==> src/rtl/fft_inverse_butterfly.sv <==
// Two-stage inverse (Gentleman-Sande) butterfly: x_N = y_N + y_M, x_M = (y_N - y_M) * w_N.
// Define FFT_INV_SCALE_EN to halve both results (round toward -inf) before the output register.
module fft_inverse_butterfly #(
  parameter int DATA_WIDTH = 32,
  parameter int FRAC_BITS  = 30
) (
  input  logic                         clk,
  input  logic                         rst,
  input  logic                         in_valid,
  output logic                         in_ready,
  input  logic                         in_last,
  input  logic signed [DATA_WIDTH-1:0] y_N,
  input  logic signed [DATA_WIDTH-1:0] y_M,
  input  logic signed [DATA_WIDTH-1:0] w_N,
  output logic                         out_valid,
  input  logic                         out_ready,
  output logic                         out_last,
  output logic signed [DATA_WIDTH-1:0] x_N,
  output logic signed [DATA_WIDTH-1:0] x_M,
  output logic                         ovf,
  input  logic                         ovf_clr
);

  localparam int DW = DATA_WIDTH;
  localparam int PW = 2 * DATA_WIDTH + 1;

  logic                 s1_valid;
  logic signed [DW:0]   s1_sum;
  logic signed [DW:0]   s1_diff;
  logic signed [DW-1:0] s1_w;
  logic                 s1_last;

  logic s2_free;
  logic accept;
  logic advance;

  logic signed [PW-1:0] prod;
  logic signed [PW-1:0] pm;
  logic signed [PW-1:0] pm_sel;
  logic signed [DW:0]   sum_sel;
  logic                 sum_fits;
  logic                 pm_fits;

  // in_ready is held low while reset is asserted, then opens because S1 is empty.
  assign s2_free  = !out_valid || out_ready;
  assign in_ready = !rst && (!s1_valid || s2_free);
  assign accept   = in_valid && in_ready;
  assign advance  = s1_valid && s2_free;

  always_comb begin
    prod = PW'(s1_diff) * PW'(s1_w);
    pm   = prod >>> FRAC_BITS;
`ifdef FFT_INV_SCALE_EN
    sum_sel = s1_sum >>> 1;
    pm_sel  = pm >>> 1;
`else
    sum_sel = s1_sum;
    pm_sel  = pm;
`endif
    sum_fits = (sum_sel[DW] == sum_sel[DW-1]);
    pm_fits  = (pm_sel == {{(DW+1){pm_sel[DW-1]}}, pm_sel[DW-1:0]});
  end

  always_ff @(posedge clk or posedge rst) begin
    if (rst) begin
      s1_valid <= 1'b0;
      s1_sum   <= '0;
      s1_diff  <= '0;
      s1_w     <= '0;
      s1_last  <= 1'b0;
    end else if (accept) begin
      s1_valid <= 1'b1;
      s1_sum   <= (DW+1)'(y_N) + (DW+1)'(y_M);
      s1_diff  <= (DW+1)'(y_N) - (DW+1)'(y_M);
      s1_w     <= w_N;
      s1_last  <= in_last;
    end else if (advance) begin
      s1_valid <= 1'b0;
    end
  end

  always_ff @(posedge clk or posedge rst) begin
    if (rst) begin
      out_valid <= 1'b0;
      out_last  <= 1'b0;
      x_N       <= '0;
      x_M       <= '0;
      ovf       <= 1'b0;
    end else begin
      if (advance) begin
        out_valid <= 1'b1;
        out_last  <= s1_last;
        x_N       <= sum_sel[DW-1:0];
        x_M       <= pm_sel[DW-1:0];
      end else if (out_ready) begin
        out_valid <= 1'b0;
      end
      // A fresh overflow beats a simultaneous clear.
      if (advance && !(sum_fits && pm_fits))
        ovf <= 1'b1;
      else if (ovf_clr)
        ovf <= 1'b0;
    end
  end

endmodule

==> config.mk <==
export PLATFORM = asap7
export DESIGN_NAME = fft_inverse_butterfly
export DESIGN_NICKNAME = d
export VERILOG_FILES = /design/src/rtl/fft_inverse_butterfly.sv
export SDC_FILE = /design/constraint.sdc
export NUM_CORES = 2
export LEC_CHECK = 0
export ABC_AREA = 1
export BUFFER_PORTS_ARGS = -buffer_cell BUFx2_ASAP7_75t_R
export CAP_MARGIN = 25
export CORE_ASPECT_RATIO = 0.6
export CORE_MARGIN = 1
export CORE_UTILIZATION = 29
export CORNER = TC
export DETAILED_ROUTE_END_ITERATION = 6
export GPL_TIMING_DRIVEN = 0
export PLACE_DENSITY = 0.53
export SYNTH_ARGS = -nofsm -noshare
export SYNTH_HDL_FRONTEND = slang
export SYNTH_SLANG_ARGS = --single-unit
==> constraint.sdc <==
# times in ps, capacitances in fF
create_clock -name clk -period 2850 [get_ports clk]
set_input_delay 285 -clock clk [delete_from_list [all_inputs] [get_ports clk]]
set_output_delay 285 -clock clk [all_outputs]
set_load 10 [all_outputs]
==> run summary <==
## Run status
- run status: completed

## Setup path
- arrival time of data at the critical path endpoint: 1464 ps
- Data required, critical path: 2904 ps
- Critical Path Most Common Cell: FAx1_ASAP7_75t_R
- number of stages on the worst setup path: 32
- CP peak stage delay: 143 ps
- critical path launch point type: flip-flop
- buffers plus inverters on the worst setup path: 10
- critical path endpoint category: flip-flop
- cell count of the worst reg-to-reg path: 32
- worst setup path category: reg2reg
- gate family responsible for the most delay along the worst path: adder cells
- Critical Path Fanout Max: 10
- slowest CP cell: FAx1_ASAP7_75t_R

## Synth
- post-synthesis cell count: 6374
- post-synthesis instance area: 663 µm²
- async set-or-reset flop fraction in the synthesized netlist: 1.00
- flip-flop and latch count after synthesis: 166
- sequential share of the synthesized area: 0.0949
- most instantiated flip-flop cell in the synthesis netlist: DFFASRHQNx1_ASAP7_75t_R
- number of distinct library cell variants in the gate-level netlist after synthesis: 40
- Yosys warnings: 1
- mean instance size in the synthesized netlist: 0.104 µm²

## Detailed routing
- first-pass detailed-route iteration total: 4
- remaining number of nets flagged by the antenna check after routing: 0
- via count: 50.7k
- via density per instance: 7.08
- post-detailed-routing wire length: 22000 µm
- DRC marker count from the first detailed-route iteration: 1252
- remaining design rule violation count: 0
- post-DR wirelength/cell: 3.07 µm

## Cells and area
- layout overhead on the synthesized area: 6.77%
- # fillers: 11.1k
- total number of nets in the final design: 7905
- Sequential cell area: 62.9 µm²
- Ant. Diodes: 0
- area of the multi-input gates: 485 µm²
- share of post-route cells with drive strength above 1: 0.158

## Clocking
- number of gates resized after CTS: 0
- clock latency at the later pin of the worst-skew pair: 82 ps
- H-Tree Level Count: 4
- # clock sinks: 166
- CTS buffer count: 17
- hold buffer count at CTS: 0
- cell at the root of the clock tree: BUFx16f_ASAP7_75t_R
- register clock-pin slew on the reported worst setup and hold paths: 20 ps
- worst-case clock buffer depth: 2
- setup fix buffers added after clock tree synthesis: 0
- TritonCTS clock tree: done

## STA
- ratio of final minimum period to clock period: 0.495
- Peak Freq: 709 MHz
- Hold Fails Final Rpt: 0
- RSZ-0062 raised after global routing: false
- Relative slew margins: 0.382
- final setup margin: 1440 ps
- post-layout minimum cycle time: 1410 ps
- setup tns final: 0 ps
- Pins Over Slew Limit: 0
- worst clock skew: 17.2 ps
- final count of negative-setup-slack endpoints: 0
- measured slew at the worst slew-check pin: 198 ps

## Placed design
- RePlAce Congestion: 0.672
- number of port buffers: 169
- estimated wirelength of the detail-placed design: 19600 µm
- Placement Setup Slack: 1470 ps

## Worst hold path
- type of the tightest min-delay check: reg2reg
- hold-critical path depth: 1

## Global route
- maximum number of pins on one net before global-route repair: 57
- GRT Util Overall: 0.107
- number of global-route vias before repair: 46.0k
- overall overflow remaining after global route: 0
- first-pass GRT wire length: 31300 µm

## Floorplan
- Cell Rows: 136
- placeable core region: 2260 µm²
- chip width: 63.7 µm
- initial core utilization: 0.293
- Die Area: 2490 µm²
- die span in y: 39.0 µm
- IO Count: 170

## Run
- max-capacitance violation count: 0

-- logic make-up after synthesis --
logic type	after synthesis	synth area share
buffers and inverters	2457	0.174
and+or+nand+nor	1749	0.233
adders and majority gates	1080	0.331
AOI/OAI and AO/OA	639	0.0987
xor gates and xnor gates	282	0.0683
DFF	166	0.0949
other	1	0.0000660
-- metrics by stage --
stage / cells / utilization / hold slack (ps) / area, µm²
final: 7156 / 0.313 / 58.4 / 708
after global routing: 7156 / 0.313 / 60.3 / 708
after CTS: 7154 / 0.312 / 59.0 / 708
after detailed placement: 7122 / 0.307 / 58.9 / 696
after global placement: 7118 / 0.307 / 58.4 / 695
after floorplan: 6539 / - / 56.7 / 670
-- sequential cells by signal, indices dropped and copies added (netlist names) --
name and count:
out_last 1, out_valid 1, ovf 1, s1_diff 32
s1_last 1, s1_sum 33, s1_valid 1, s1_w 32
x_M 32, x_N 32
-- layout make-up --
cell class | count | share of cell area
plain buffers | 251 | 0.0266
clock buffers | 17 | 0.0103
clock inverters | 15 | 0.00566
inverters | 2206 | 0.137
multi-input cells | 3750 | 0.685
flip-flops and latches | 166 | 0.0889
well taps | 410 | 0.0169
tie cells | 166 | 0.0103
repair buffers | 175 | 0.0202
-- routing by layer --
metal | vias up | wire (µm) | track usage
M1 | 16000 | - | -
M2 | 29700 | 8290 | 0.275
M3 | 4675 | 8410 | 0.167
M4 | 273 | 4990 | 0.0836
M5 | 30 | 191 | 0.00658
M6 | 0 | 95 | 0.00329
M7 | - | 0 | 0
-- layout by cell type, fill, tap and decap left out, drive strengths merged --
cell	instances
AOI21	81
XOR2	251
AO32	17
BUF	443
INV	2211
AO21	354
OR3	9
AOI22	2
AND4	2
OR4	3
AND3	58
FA	1070
OAI22	21
AO221	11
NOR3	3
TIEHI	166
CKINVDC	10
AOI221	3
AOI211	2
XNOR2	31
NAND3	5
AND2	253
NOR2	1280
NAND2	128
MAJ	10
OA21	36
DFFASRHQN	166
OR2	8
OA211	4
OAI21	82
AO22	26
-- cells in the mapped netlist, types with 58 or more instances --
cell type	number	area (µm²)
DFFASRHQNx1_ASAP7_75t_R	166	62.9
BUFx2_ASAP7_75t_R	242	17.6
INVx1_ASAP7_75t_R	2198	96.1
FAx1_ASAP7_75t_R	1070	218
NAND2x1_ASAP7_75t_R	125	10.9
XOR2x2_ASAP7_75t_R	247	39.6
OAI21x1_ASAP7_75t_R	82	9.56
AND3x1_ASAP7_75t_R	58	5.07
AOI21x1_ASAP7_75t_R	81	9.45
AO21x1_ASAP7_75t_R	353	30.9
NOR2x1_ASAP7_75t_R	1274	111
AND2x2_ASAP7_75t_R	253	22.1
-- worst reg2reg max path: cells and delay by family (launching register included) --
family                   cells  stage delay [ps]
buffers and inverters       10              299
AND/OR/NAND/NOR              3               63
adder cells (fa/ha/maj)      8              605
flip-flops                   1              101
AO/OA/AOI/OAI                9              241
XOR/XNOR                     2               83
-- worst paths after layout --
kind	from	endpoint	slack, ps
max in group asynchronous	rst	x_M[9]$_DFFE_PP0P_	2509
max	s1_diff[27]$_DFFE_PP0P_	ovf$_DFFE_PP0P_	1440
min	s1_sum[26]$_DFFE_PP0P_	s1_sum[26]$_DFFE_PP0P_	58
min reg2reg	s1_sum[26]$_DFFE_PP0P_	s1_sum[26]$_DFFE_PP0P_	58
max reg2reg	s1_diff[27]$_DFFE_PP0P_	ovf$_DFFE_PP0P_	1440
min in group asynchronous	rst	s1_valid$_DFFE_PP0P_	216
Power is left out: the tool's default activity adds up to more than one toggle a clock period on the data nets, which glitch-free logic cannot reach.
